### config.mk
export PLATFORM = asap7
export DESIGN_NAME = axi4_lite_slv_regs
export DESIGN_NICKNAME = d
export VERILOG_FILES = /design/src/rtl/axi4_lite_slv_regs.sv
export SDC_FILE = /design/constraint.sdc
export NUM_CORES = 1
export LEC_CHECK = 0
export BUFFER_PORTS_ARGS = -buffer_cell BUFx2_ASAP7_75t_R
export CAP_MARGIN = 20
export CORE_ASPECT_RATIO = 1.2
export CORE_MARGIN = 1
export CORE_UTILIZATION = 55
export CORNER = BC
export CTS_CLUSTER_SIZE = 20
export DETAILED_ROUTE_END_ITERATION = 10
export PLACE_DENSITY = 0.8
export SYNTH_ARGS = -nofsm -noshare
export SYNTH_HDL_FRONTEND = slang
export SYNTH_SLANG_ARGS = --single-unit
export TNS_END_PERCENT = 30
### constraint.sdc
# times in ps, capacitances in fF
create_clock -name clk -period 340 [get_ports clk]
set_input_delay 68 -clock clk [delete_from_list [all_inputs] [get_ports clk]]
set_output_delay 68 -clock clk [all_outputs]
set_load 5 [all_outputs]
### src/rtl/axi4_lite_slv_regs.sv
// AXI4-Lite responder with a bank of byte-strobed memory-mapped registers.
// Optional macro AXI4_LITE_SLV_PROT_CHECK_EN: unprivileged accesses (prot[0] = 0) are refused with SLVERR.
module axi4_lite_slv_regs #(
    parameter int                      P_DATA_WIDTH = 32,
    parameter int                      P_ADDR_WIDTH = 32,
    parameter int                      P_NUM_REGS   = 16,
    parameter logic [P_ADDR_WIDTH-1:0] P_BASE_ADDR  = '0,
    parameter logic [P_DATA_WIDTH-1:0] P_RESET_VAL  = '0
) (
    input  logic                               clk,
    input  logic                               rst,
    input  logic                               awvalid,
    input  logic [P_ADDR_WIDTH-1:0]            awaddr,
    input  logic [2:0]                         awprot,
    output logic                               awready,
    input  logic                               wvalid,
    input  logic [P_DATA_WIDTH-1:0]            wdata,
    input  logic [P_DATA_WIDTH/8-1:0]          wstrb,
    output logic                               wready,
    input  logic                               bready,
    output logic                               bvalid,
    output logic [2:0]                         bresp,
    input  logic                               arvalid,
    input  logic [P_ADDR_WIDTH-1:0]            araddr,
    input  logic [2:0]                         arprot,
    output logic                               arready,
    input  logic                               rready,
    output logic                               rvalid,
    output logic [P_DATA_WIDTH-1:0]            rdata,
    output logic [2:0]                         rresp,
    output logic [P_NUM_REGS*P_DATA_WIDTH-1:0] regs_o
);

    localparam int STRB_W     = P_DATA_WIDTH / 8;
    localparam int LANE_SHIFT = $clog2(STRB_W);
    localparam int IDX_W      = (P_NUM_REGS > 1) ? $clog2(P_NUM_REGS) : 1;
    localparam logic [2:0] RESP_OKAY   = 3'b000;
    localparam logic [2:0] RESP_SLVERR = 3'b010;

    // Handshake rule: a transfer happens on a rising edge where valid && ready;
    // a raised valid is held with its payload stable until that edge.

    typedef enum logic { W_IDLE, W_RESP } w_state_t;
    typedef enum logic { R_IDLE, R_DATA } r_state_t;

    function automatic logic addr_hit(input logic [P_ADDR_WIDTH-1:0] a);
        logic [P_ADDR_WIDTH-1:0] offs;
        offs = a - P_BASE_ADDR;
        return (a >= P_BASE_ADDR) && ((offs >> LANE_SHIFT) < P_ADDR_WIDTH'(P_NUM_REGS));
    endfunction

    function automatic logic [IDX_W-1:0] addr_idx(input logic [P_ADDR_WIDTH-1:0] a);
        logic [P_ADDR_WIDTH-1:0] offs;
        offs = a - P_BASE_ADDR;
        return IDX_W'(offs >> LANE_SHIFT);
    endfunction

    logic [P_DATA_WIDTH-1:0] regs [P_NUM_REGS];

    w_state_t w_state, w_next;
    r_state_t r_state, r_next;

    // Ready outputs stay low until the first clock edge after reset is released.
    logic active;

    logic                    aw_held, w_held;
    logic [P_ADDR_WIDTH-1:0] addr_q;
    logic [P_DATA_WIDTH-1:0] data_q;
    logic [STRB_W-1:0]       strb_q;

    logic                    aw_hs, w_hs, ar_hs, w_done;
    logic [P_ADDR_WIDTH-1:0] eff_addr;
    logic [P_DATA_WIDTH-1:0] eff_data;
    logic [STRB_W-1:0]       eff_strb;
    logic                    w_hit, r_hit;
    logic [IDX_W-1:0]        w_idx, r_idx;

    logic unused_prot;
    assign unused_prot = ^{awprot, arprot};

    assign awready = active && (w_state == W_IDLE) && !aw_held;
    assign wready  = active && (w_state == W_IDLE) && !w_held;
    assign bvalid  = (w_state == W_RESP);
    assign arready = active && (r_state == R_IDLE);
    assign rvalid  = (r_state == R_DATA);

    assign aw_hs = awvalid && awready;
    assign w_hs  = wvalid && wready;
    assign ar_hs = arvalid && arready;

    // The access completes in the cycle the later of AW/W arrives, so use the live
    // channel payload when it is handshaking now and the latched copy otherwise.
    assign eff_addr = aw_held ? addr_q : awaddr;
    assign eff_data = w_held ? data_q : wdata;
    assign eff_strb = w_held ? strb_q : wstrb;
    assign w_done   = (w_state == W_IDLE) && (aw_held || aw_hs) && (w_held || w_hs);
    assign w_idx    = addr_idx(eff_addr);
    assign r_idx    = addr_idx(araddr);

`ifdef AXI4_LITE_SLV_PROT_CHECK_EN
    logic prot_q;
    always_ff @(posedge clk) begin
        if (rst) begin
            prot_q <= 1'b0;
        end else if (aw_hs && !w_done) begin
            prot_q <= awprot[0];
        end
    end
    assign w_hit = addr_hit(eff_addr) && (aw_held ? prot_q : awprot[0]);
    assign r_hit = addr_hit(araddr) && arprot[0];
`else
    assign w_hit = addr_hit(eff_addr);
    assign r_hit = addr_hit(araddr);
`endif

    always_ff @(posedge clk) begin
        if (rst) begin
            active  <= 1'b0;
            w_state <= W_IDLE;
            r_state <= R_IDLE;
        end else begin
            active  <= 1'b1;
            w_state <= w_next;
            r_state <= r_next;
        end
    end

    always_comb begin
        w_next = w_state;
        case (w_state)
            W_IDLE:  if (w_done) w_next = W_RESP;
            W_RESP:  if (bready) w_next = W_IDLE;
            default: w_next = W_IDLE;
        endcase
    end

    always_comb begin
        r_next = r_state;
        case (r_state)
            R_IDLE:  if (ar_hs) r_next = R_DATA;
            R_DATA:  if (rready) r_next = R_IDLE;
            default: r_next = R_IDLE;
        endcase
    end

    always_ff @(posedge clk) begin
        if (rst) begin
            aw_held <= 1'b0;
            w_held  <= 1'b0;
            addr_q  <= '0;
            data_q  <= '0;
            strb_q  <= '0;
            bresp   <= RESP_OKAY;
            for (int i = 0; i < P_NUM_REGS; i++) begin
                regs[i] <= P_RESET_VAL;
            end
        end else if (w_done) begin
            aw_held <= 1'b0;
            w_held  <= 1'b0;
            bresp   <= w_hit ? RESP_OKAY : RESP_SLVERR;
            if (w_hit) begin
                for (int b = 0; b < STRB_W; b++) begin
                    if (eff_strb[b]) regs[w_idx][b*8 +: 8] <= eff_data[b*8 +: 8];
                end
            end
        end else begin
            if (aw_hs) begin
                aw_held <= 1'b1;
                addr_q  <= awaddr;
            end
            if (w_hs) begin
                w_held <= 1'b1;
                data_q <= wdata;
                strb_q <= wstrb;
            end
        end
    end

    // Sampling regs here with non-blocking semantics gives the pre-write value
    // when a write lands on the same edge.
    always_ff @(posedge clk) begin
        if (rst) begin
            rdata <= '0;
            rresp <= RESP_OKAY;
        end else if (ar_hs) begin
            rdata <= r_hit ? regs[r_idx] : '0;
            rresp <= r_hit ? RESP_OKAY : RESP_SLVERR;
        end
    end

    for (genvar g = 0; g < P_NUM_REGS; g++) begin : g_regs_o
        assign regs_o[g*P_DATA_WIDTH +: P_DATA_WIDTH] = regs[g];
    end

endmodule
==> metrics.md, run 1 <==
| Metric | Value |
|---|---|
| GR Util All Layers | `17.2%` |
| Clock Tree Buf Depth | `3` |
| Synth area leaders | `DFFHQNx1 39%, OA211x2 21%, AO21x1 7.4%` |
| Internal | `about 4 mW` |
| Vias in the first global route | `32600` |
| Pwr Total | `about 5.3 mW` |
| PostCTS Resize Cnt | `0` |
| Die Y | `~34 um` |
| Cts hold-fix bufs | `0` |
| Initial Utilization | `55.5%` |
| Post-CTS setup buffers | `0` |
| Ports | `668` |
| I/O Buffers | `653` |
| First DRT Iteration DRCs | `approximately 1000` |
| Reg2reg path depth | `8` |
| CTS H-tree depth | `2` |
| First-pass iteration count of the detailed router | `5` |
| Via-to-Cell Ratio | `approximately 8.7` |
| Setup Total Neg Slack | `0 ps` |
| Largest net degree at the start of global routing | `76` |
| Post-synthesis register bit count | `617` |
| Leakage | `371 nW` |
| HPWL Detailed | `10600 um` |
| Share of post-route cells with drive strength above 1 | `between 40% and 50%` |
| Non-Filler Cell Area, Final | `506 sq um` |
| Clk sinks | `617` |
| Unrepaired setup endpoints after global routing | `false` |
| Min-Delay Startpoint | `wdata[1]` |
| Total congestion overflow | `0` |
| Fin crit share | `87.2%` |
| Worst-Margin Slew | `between 200 and 250 ps` |
| Core box area | `822 sq um` |
| Die width | `28.3 um` |
| Syn Inst Count | `approximately 3700` |
| Slew Limit Headroom | `29.3%` |
| Final Critical Period | `297 ps` |
| Synth Flop Type | `DFFHQNx1` |
| Yosys cell types | `27` |
| Final setup vio count | `0` |
| Reg2reg end | `regs[15][9]` |
| CTS tree | `done` |
| Area after DPL | `495 sq um` |
| WL per Instance | `~3.2 um` |
| Final slew viol count | `0` |
| Final hold vios | `0` |
| Worst slack, placed | `between 9 and 10 ps` |
| Worst Setup Path Type | `flop to flop` |
| Antenna viol nets, final | `0` |
| Switch share | `26.1%` |
| Syn Area/Cell | `0.122 sq um` |
| Latest clock arrival within the worst-skew pair | `about 74 ps` |
| Synth area leader | `DFFHQNx1` |
| Worst-path fanout max | `25` |
| Clock Skew | `8.00 ps` |
| Post-synth top cells | `840 x OA211x2, 617 x DFFHQNx1, 566 x INVx1` |
| Vias | `around 39000` |
| NetSw | `1.40 mW` |
| Final wirelength | `14200 um` |
| Row cnt | `116` |
| Fraction of registers with async set/reset | `0%` |
| Final GP Congestion | `0.624` |
| Max Cap Viol | `0` |
| Clock share of power | `a little over a third` |
| R2r setup slk | `about 43 ps` |
| Most numerous cell in the Yosys netlist | `OA211x2` |
| ANT cells | `0` |
| Synth Warn # | `1` |
| Hold Path Class | `input port to flop` |
| Critical Path End Type | `flop` |
| Worst path required time | `406 ps` |
| Share of power burned in registers | `52.2%` |
| Num CTS Buffers | `36` |
| Status | `completed` |
| Register area share after synthesis | `39.4%` |
| Residual DRC | `0` |
| Area Growth Syn to Fin | `11.0%` |
| WP data arrival | `363 ps` |
| First-pass GRT wire length | `20100 um` |
| Clock slew at reported path FFs | `19 ps` |
| Worst R2R Start | `aw_held` |
| WHS Path Cells | `2` |
| Root Driver | `BUFx8` |
| Combinational power share | `12.4%` |
| Die ar. | `949 sq um` |
| Fmax | `around 3.4 GHz` |
| Fillers | `4511` |
| Pwr/cell area | `10600 nW/um^2` |
| Post-synth top area share | `39.4%` |
| Peak VDD IR | `0.00588 V` |
| Final setup margin | `43.4 ps` |
| Startpoint types | `flop` |
| Final net count | `4286` |
| Hold worst-path end | `data_q[1]` |
| Netlist Area Pre-Place | `456 sq um` |
[registers in the layout (all words and copies together), names as in the netlist]
register  flops
w_held        1
bvalid        1
aw_held       1
regs        512
rresp         1
strb_q        4
addr_q       30
rvalid        1
active        1
data_q       32
rdata        32
bresp         1
[per-stage QoR]
stage / std cells / hold slack (ps) / util, %
2_1_floorplan: 3732 / 34.4 / -
3_3_place_gp: 4426 / 35.3 / 60.2
3_5_place_dp: 4426 / 35.3 / 60.2
4_1_cts: 4465 / 7.48 / 61.6
5_1_grt: 4465 / 8.72 / 61.6
6_report: 4465 / 12.5 / 61.6
[cells in the final DEF, fill, tap and decap left out, types with 3 or more instances in the layout]
cell type,instances
BUFx8,6
OR4x1,10
OR5x2,4
OR5x1,3
OA21x2,35
AND3x1,81
BUFx16f,32
BUFx6f,45
DFFHQNx1,617
INVx2,3
BUFx2,653
OR3x1,135
NAND2x1,381
NOR2x1,39
AND4x1,4
OA211x2,840
BUFx3,57
INVx1,562
AND2x2,84
AND5x1,7
OAI22x1,32
NOR3x1,3
TIELOx1,4
AO21x2,137
OR2x2,8
AO21x1,384
[final cells by class]
type	count	area, sq um	share of cell area (%)
Clock buffer	39	11.3	2.24
Inverter	566	24.8	4.91
Multi-Input combinational cell	2193	222	43.9
Sequential cell	617	180	35.5
Tap cell	291	8.49	1.68
Tie cell	4	0.175	0.0346
Timing Repair Buffer	755	59.3	11.7
[how the worst max path moves through the flow]
stage / startpoint / slack, ps / to
after floorplan: awaddr[15] / 69 / regs[15][31]
after global placement: awaddr[15] / 13 / regs[9][6]
after detailed placement: awaddr[15] / 10 / regs[11][3]
after CTS: aw_held / 47 / regs[3][2]
after global routing: aw_held / 39 / regs[10][0]
final: aw_held / 43 / regs[15][9]
[power by group through the flow]
stage	registers (mW)	logic, mW	clock network (mW)
4_1_cts	2.79	0.645	1.88
6_report	2.79	0.661	1.89
5_1_grt	2.79	0.679	1.95
3_5_place_dp	2.88	0.643	0
3_3_place_gp	2.88	0.640	0
2_1_floorplan	2.88	0.536	0
[routing by layer]
metal	up-vias	track usage, %	wire length [um]
M1	13800	-	-
M2	20900	39.4	4670
M3	3803	33.0	6460
M4	496	8.39	2550
M5	14	3.33	493
M6	4	0.137	14
M7	-	0.153	19
[worst max-delay path, stage by stage (launching register included)]
cell and delay [ps]:
DFFHQNx1 38, BUFx3 23, OA21x2 21, AOI221x1 27, NAND2x1 21, OR5x2 63, BUFx3 37, OA211x2 32
AO21x1 17
[cell families (layout without fill, tap and decap cells)]
kind of cell / Yosys count / count (layout) / share of synthesized area, %
AOI/OAI and AO/OA: 1432 / 1432 / 33.9
buffers and inverters: 918 / 1360 / 11.9
and+or+nand+nor: 761 / 761 / 14.8
DFF: 617 / 617 / 39.4
other: 1 / 4 / 0.00959
(Power assumes the default switching activity.)
==> inputs of run 2 (changes only) <==
Settings changed: PLACE_DENSITY 0.8 to not set, PLACE_DENSITY_LB_ADDON set to 0.1.
==> run 2 against run 1 <==
Net effect: core utilization down 0.10 points; clock skew down 0.62 ps; total power up 0.13%; combinational power about the same; maximum frequency down 9.3%; sequential power about the same; register-to-register slack worse by 30 ps; clock power about the same; die area unchanged; count of clock-buffer cells in the layout unchanged; critical path type unchanged; largest power group unchanged.
==> metrics.md, run 2 (synthesis results as in run 1) <==
| Metric | Value |
|---|---|
| ANT cells | `0` |
| Worst-path fanout max | `67` |
| PostCTS Resize Cnt | `0` |
| Critical Path End Type | `flop` |
| Max reg flops | `512` |
| GR Util All Layers | `between 10% and 20%` |
| Reg area | `180 sq um` |
| Die ar. | `approximately 950 sq um` |
| Commonest non-fill, non-tap cells in the layout | `840 x OA211x2, 653 x BUFx2, 617 x DFFHQNx1, 562 x INVx1, 383 x AO21x1` |
| WP data arrival | `393 ps` |
| CTS H-tree depth | `2` |
| Max Cap Viol | `0` |
| Clock Skew | `7.38 ps` |
| Final slew viol count | `0` |
| Pwr/cell area | `10600 nW/um^2` |
| Area Growth Syn to Fin | `10.8%` |
| Row cnt | `116` |
| Cts hold-fix bufs | `0` |
| Final Critical Period | `327 ps` |
| Post-CTS setup buffers | `0` |
| Status | `completed` |
| Fin crit share | `96.2%` |
| Final net count | `roughly 4300` |
| Die Y | `33.5 um` |
| Total congestion overflow | `0` |
| Startpoint types | `flop` |
| Via-to-Cell Ratio | `around 8.7` |
| R2r setup slk | `13 ps` |
| Most common cell after layout, fill and taps aside | `OA211x2` |
| Hold Path Class | `input port to flop` |
| First DRT Iteration DRCs | `around 1000` |
| Root Driver | `BUFx8` |
| I/O Buffers | `653` |
| Final wirelength | `about 14000 um` |
| Slowest CP cell | `DFFHQNx1` |
| GR Util M2 | `40.7%` |
| Residual DRC | `0` |
| Share of post-route cells with drive strength above 1 | `between 40% and 50%` |
| Worst-Margin Slew | `roughly 220 ps` |
| Setup Total Neg Slack | `0 ps` |
| CP max stage delay | `just over 50 ps` |
| Final hold vios | `0` |
| Num CTS Buffers | `36` |
| Worst-path cell chain | `INVx1 -> OR5x1 -> OA31x2 -> OR5x2 -> BUFx24 -> OA211x2 -> AO21x1` |
| Largest registers | `regs: 512 flops, data_q: 32 flops, rdata: 32 flops` |
| Core box area | `822 sq um` |
| Layout Utilization | `61.5%` |
| Clock Tree Buf Depth | `3` |
| Final setup vio count | `0` |
| Antenna viol nets, final | `0` |
| Die width | `28.3 um` |
| Largest net degree at the start of global routing | `129` |
| Final GP Congestion | `0.618` |
| GR Util M4 | `roughly 8%` |
| Busiest grt layer | `M2` |
| Initial Utilization | `55.5%` |
| WL per Instance | `between 3 and 4 um` |
| Unrepaired setup endpoints after global routing | `false` |
| Ports | `668` |
| Latest clock arrival within the worst-skew pair | `73 ps` |
| First-pass GRT wire length | `20200 um` |
| Vias in the first global route | `32000` |
| Slew Limit Headroom | `32.4%` |
| Grt M3 use | `32.8%` |
| Area of the multi-input gates | `roughly 220 sq um` |
| HPWL Detailed | `around 10000 um` |
| Fillers | `about 4800` |
| Top reg by flops | `regs` |
| Fmax | `3.06 GHz` |
| Peak VDD IR | `0.00562 V` |
| Worst Setup Path Type | `flop to flop` |
| CTS tree | `done` |
| Clk sinks | `617` |
| First-pass iteration count of the detailed router | `4` |
| Clock slew at reported path FFs | `13 ps` |
| Leakage | `370 nW` |
| Vias | `roughly 39000` |
| Worst path required time | `roughly 410 ps` |
==> run 2: worst paths after layout <==
| path | depth (start not counted) | from | to |
|---|---|---|---|
| worst max register to register | 7 | aw_held | regs[8][1] |
| worst min register to register | 1 | rdata[1] | rdata[1] |
| worst max-delay path | 7 | aw_held | regs[8][1] |
| worst min-delay path | 3 | rready | rvalid |
==> run 2: final cells by class <==
type                            instances  share of cell area [%]
Sequential cell                       617                    35.6
Tie cell                                4                  0.0346
Multi-Input combinational cell       2193                    44.0
Clock buffer                           39                    2.24
Timing Repair Buffer                  742                    11.6
Inverter                              566                    4.91
Tap cell                              291                    1.68
==> run 2: layer usage <==
metal  routed length, um  up-vias
M7                     0        -
M6                     0        0
M5                   500        0
M4                  2410      442
M3                  6490     3617
M2                  4990    20900
M1                     -    13700
==> run 2: report_power, final <==
| part | leakage [nW] | total, mW | switching [mW] | internal [mW] |
|---|---|---|---|---|
| Clock | 11.3 | 1.90 | 0.964 | 0.938 |
| Combinational | 257 | 0.660 | 0.421 | 0.239 |
| Sequential | 102 | 2.79 | 0.0194 | 2.77 |
| Total | 370 | 5.35 | 1.40 | 3.95 |
==> run 2: worst max-delay path: cells and delay by family (launching register included) <==
family          cells  cell delay (ps)
compound gates      3               84
buf+inv             2               58
flops               1               51
simple gates        2               80
==> run 2: stage by stage <==
step                std cells  hold WS [ps]  power, mW  cell area, sq um  setup slack (ps)
floorplan                3732          34.4       3.41               456              68.7
global placement         4412          35.2       3.52               494              17.2
detailed placement       4412          35.5       3.52               494              16.0
CTS                      4451          6.22       5.33               505              36.6
global route             4452          9.97       5.42               505              26.3
finish                   4452          14.6       5.35               505              13.0
==> inputs of run 3 (changes only) <==
Settings changed: CORE_ASPECT_RATIO 1.2 to 1.1.
==> run 3 against run 2 <==
Net effect: critical path depth grew 1; global-route usage grew 0.11 points; first-iteration DRC count grew 3.1%; worst setup slack gained 38 ps; total power grew 0.65%; die area is essentially flat; core utilization is essentially flat; sequential share of layout area grew 0.058 points; count of clock-buffer cells in the layout shrank 1; non-clock buffer count grew 4; combinational power is essentially flat; clock power grew 2%; critical endpoint is now regs[1][19]; largest power group unchanged.
==> metrics.md, run 3 (synthesis results as in run 1) <==
| Metric | Value |
|---|---|
| Leakage | `around 370 nW` |
| Worst-path fanout max | `between 50 and 60` |
| Critical Path End Type | `flop` |
| Final slew viol count | `0` |
| Commonest non-fill, non-tap cells in the layout | `840 x OA211x2, 652 x BUFx2, 617 x DFFHQNx1, 562 x INVx1, 384 x AO21x1` |
| Via-to-Cell Ratio | `8.81` |
| Final net count | `~4300` |
| Final wirelength | `~15000 um` |
| Worst Setup Path Type | `flop to flop` |
| Die ar. | `949 sq um` |
| First-pass GRT wire length | `approximately 20000 um` |
| Area Growth Syn to Fin | `10.6%` |
| First DRT Iteration DRCs | `1020` |
| Fmax | `between 3 and 4 GHz` |
| Largest registers | `regs: 512 flops, data_q: 32 flops, rdata: 32 flops` |
| Total congestion overflow | `0` |
| Max Cap Viol | `0` |
| Worst slack, placed | `21.5 ps` |
| R2r setup slk | `just over 50 ps` |
| M2 Wirelength | `5130 um` |
| Worst path required time | `~410 ps` |
| Slew Limit Headroom | `44.4%` |
| PostCTS Resize Cnt | `0` |
| HPWL Detailed | `10700 um` |
| Final setup vio count | `0` |
| Peak VDD IR | `between 0.007 and 0.008 V` |
| Latest clock arrival within the worst-skew pair | `roughly 76 ps` |
| Vias in the first global route | `32300` |
| Final hold slack | `10.1 ps` |
| WL per Instance | `roughly 3.3 um` |
| Clock Skew | `9.63 ps` |
| Max reg flops | `512` |
| Num CTS Buffers | `36` |
| GR Util All Layers | `between 10% and 20%` |
| Ports | `between 600 and 700` |
| Die width | `~29 um` |
| Residual DRC | `0` |
| CTS tree | `done` |
| Reg2reg path depth | `8` |
| M4 WL | `roughly 2400 um` |
| Row cnt | `~110` |
| Reg2reg end | `regs[1][19]` |
| Final Critical Period | `289 ps` |
| Setup Total Neg Slack | `0 ps` |
| Fin crit share | `85.0%` |
| Clk sinks | `617` |
| Root Driver | `BUFx8` |
| Cts hold-fix bufs | `0` |
| Initial Utilization | `55.6%` |
| Critical Path Start | `aw_held` |
| Final GP Congestion | `just over 0.6` |
| Final hold vios | `0` |
| Most common cell after layout, fill and taps aside | `OA211x2` |
| Final setup margin | `51.1 ps` |
| Post-CTS setup buffers | `0` |
| Pwr/cell area | `10700 nW/um^2` |
| Share of post-route cells with drive strength above 1 | `45.6%` |
| Antenna viol nets, final | `0` |
| First-pass iteration count of the detailed router | `4` |
| Core box area | `821 sq um` |
| Die Y | `32.2 um` |
| Worst R2R Start | `aw_held` |
| Fillers | `4797` |
| ANT cells | `0` |
| Unrepaired setup endpoints after global routing | `false` |
| Pwr Total | `5.39 mW` |
| Clock Tree Buf Depth | `3` |
| Status | `completed` |
| Largest net degree at the start of global routing | `94` |
| Vias | `39100` |
| CTS H-tree depth | `2` |
| I/O Buffers | `653` |
| M3 routed WL | `6510 um` |
| WP data arrival | `354 ps` |
| Top reg by flops | `regs` |
| Hold Path Class | `input port to flop` |
| Clock slew at reported path FFs | `~15 ps` |
| Crit path capture | `regs[1][19]` |
| Worst-Margin Slew | `roughly 180 ps` |
| Startpoint types | `flop` |
## run 3: cell count changes in the layout (fill, tap and decap cells not counted)
cell	delta
BUFx24	-2
BUFx2	-1
BUFx12	+1
AO21x2	-1
BUFx4f	-1
AO21x1	+1
INVx8	+2
BUFx3	+10
BUFx6f	-3
BUFx16f	-1
## run 3: worst min-delay path by stage
| stage | from | end | slack (ps) | cells past startpoint |
|---|---|---|---|---|
| floorplan | rdata[0] | rdata[0] | 34 | 1 |
| global placement | rdata[18] | rdata[18] | 35 | 1 |
| detailed placement | rdata[17] | rdata[17] | 35 | 1 |
| CTS | bready | bvalid | 6 | 3 |
| global route | rready | rvalid | 6 | 3 |
| finish | bready | bvalid | 10 | 3 |
## run 3: where the power goes
part	switching, mW	internal (mW)	leakage [nW]
combinational	0.421	0.242	255
clock	0.980	0.956	11.7
sequential	0.0192	2.77	102
total	1.42	3.97	368
## run 3: layout make-up
cell class                      instances  area, sq um  area share (%)
Multi-Input combinational cell       2193          222            44.0
Sequential cell                       617          180            35.7
Timing Repair Buffer                  746         57.6            11.4
Inverter                              566         24.8            4.92
Clock buffer                           38         11.4            2.25
Tap cell                              278         8.11            1.61
Clock inverter                          2        0.292          0.0578
Tie cell                                4        0.175          0.0347
## run 3: worst max-delay path, stage by stage, from the launching register on
cell      delay [ps]
DFFHQNx1          38
BUFx3             23
OA21x2            21
AOI221x1          25
NAND2x1           20
OR5x2             51
BUFx6f            22
OA211x2           35
AO21x1            16
## run 3: through the flow
step | utilization [%] | instances | cell area (sq um)
2_1_floorplan | - | 3732 | 456
3_3_place_gp | 60.1 | 4404 | 493
3_5_place_dp | 60.1 | 4404 | 493
4_1_cts | 61.5 | 4444 | 505
5_1_grt | 61.5 | 4444 | 505
6_report | 61.5 | 4444 | 505
## run 3: routing by layer
metal / vias to the layer above / share of wire [%] / global-route usage, %
M2: 21500 / 35 / 41.5
M3: 3413 / 45 / 32.7
M6: 2 / 0.0069 / 0
M4: 500 / 16 / 7.82
M7: - / 0 / 0
M1: 13700 / - / -
M5: 6 / 3.6 / 3.62
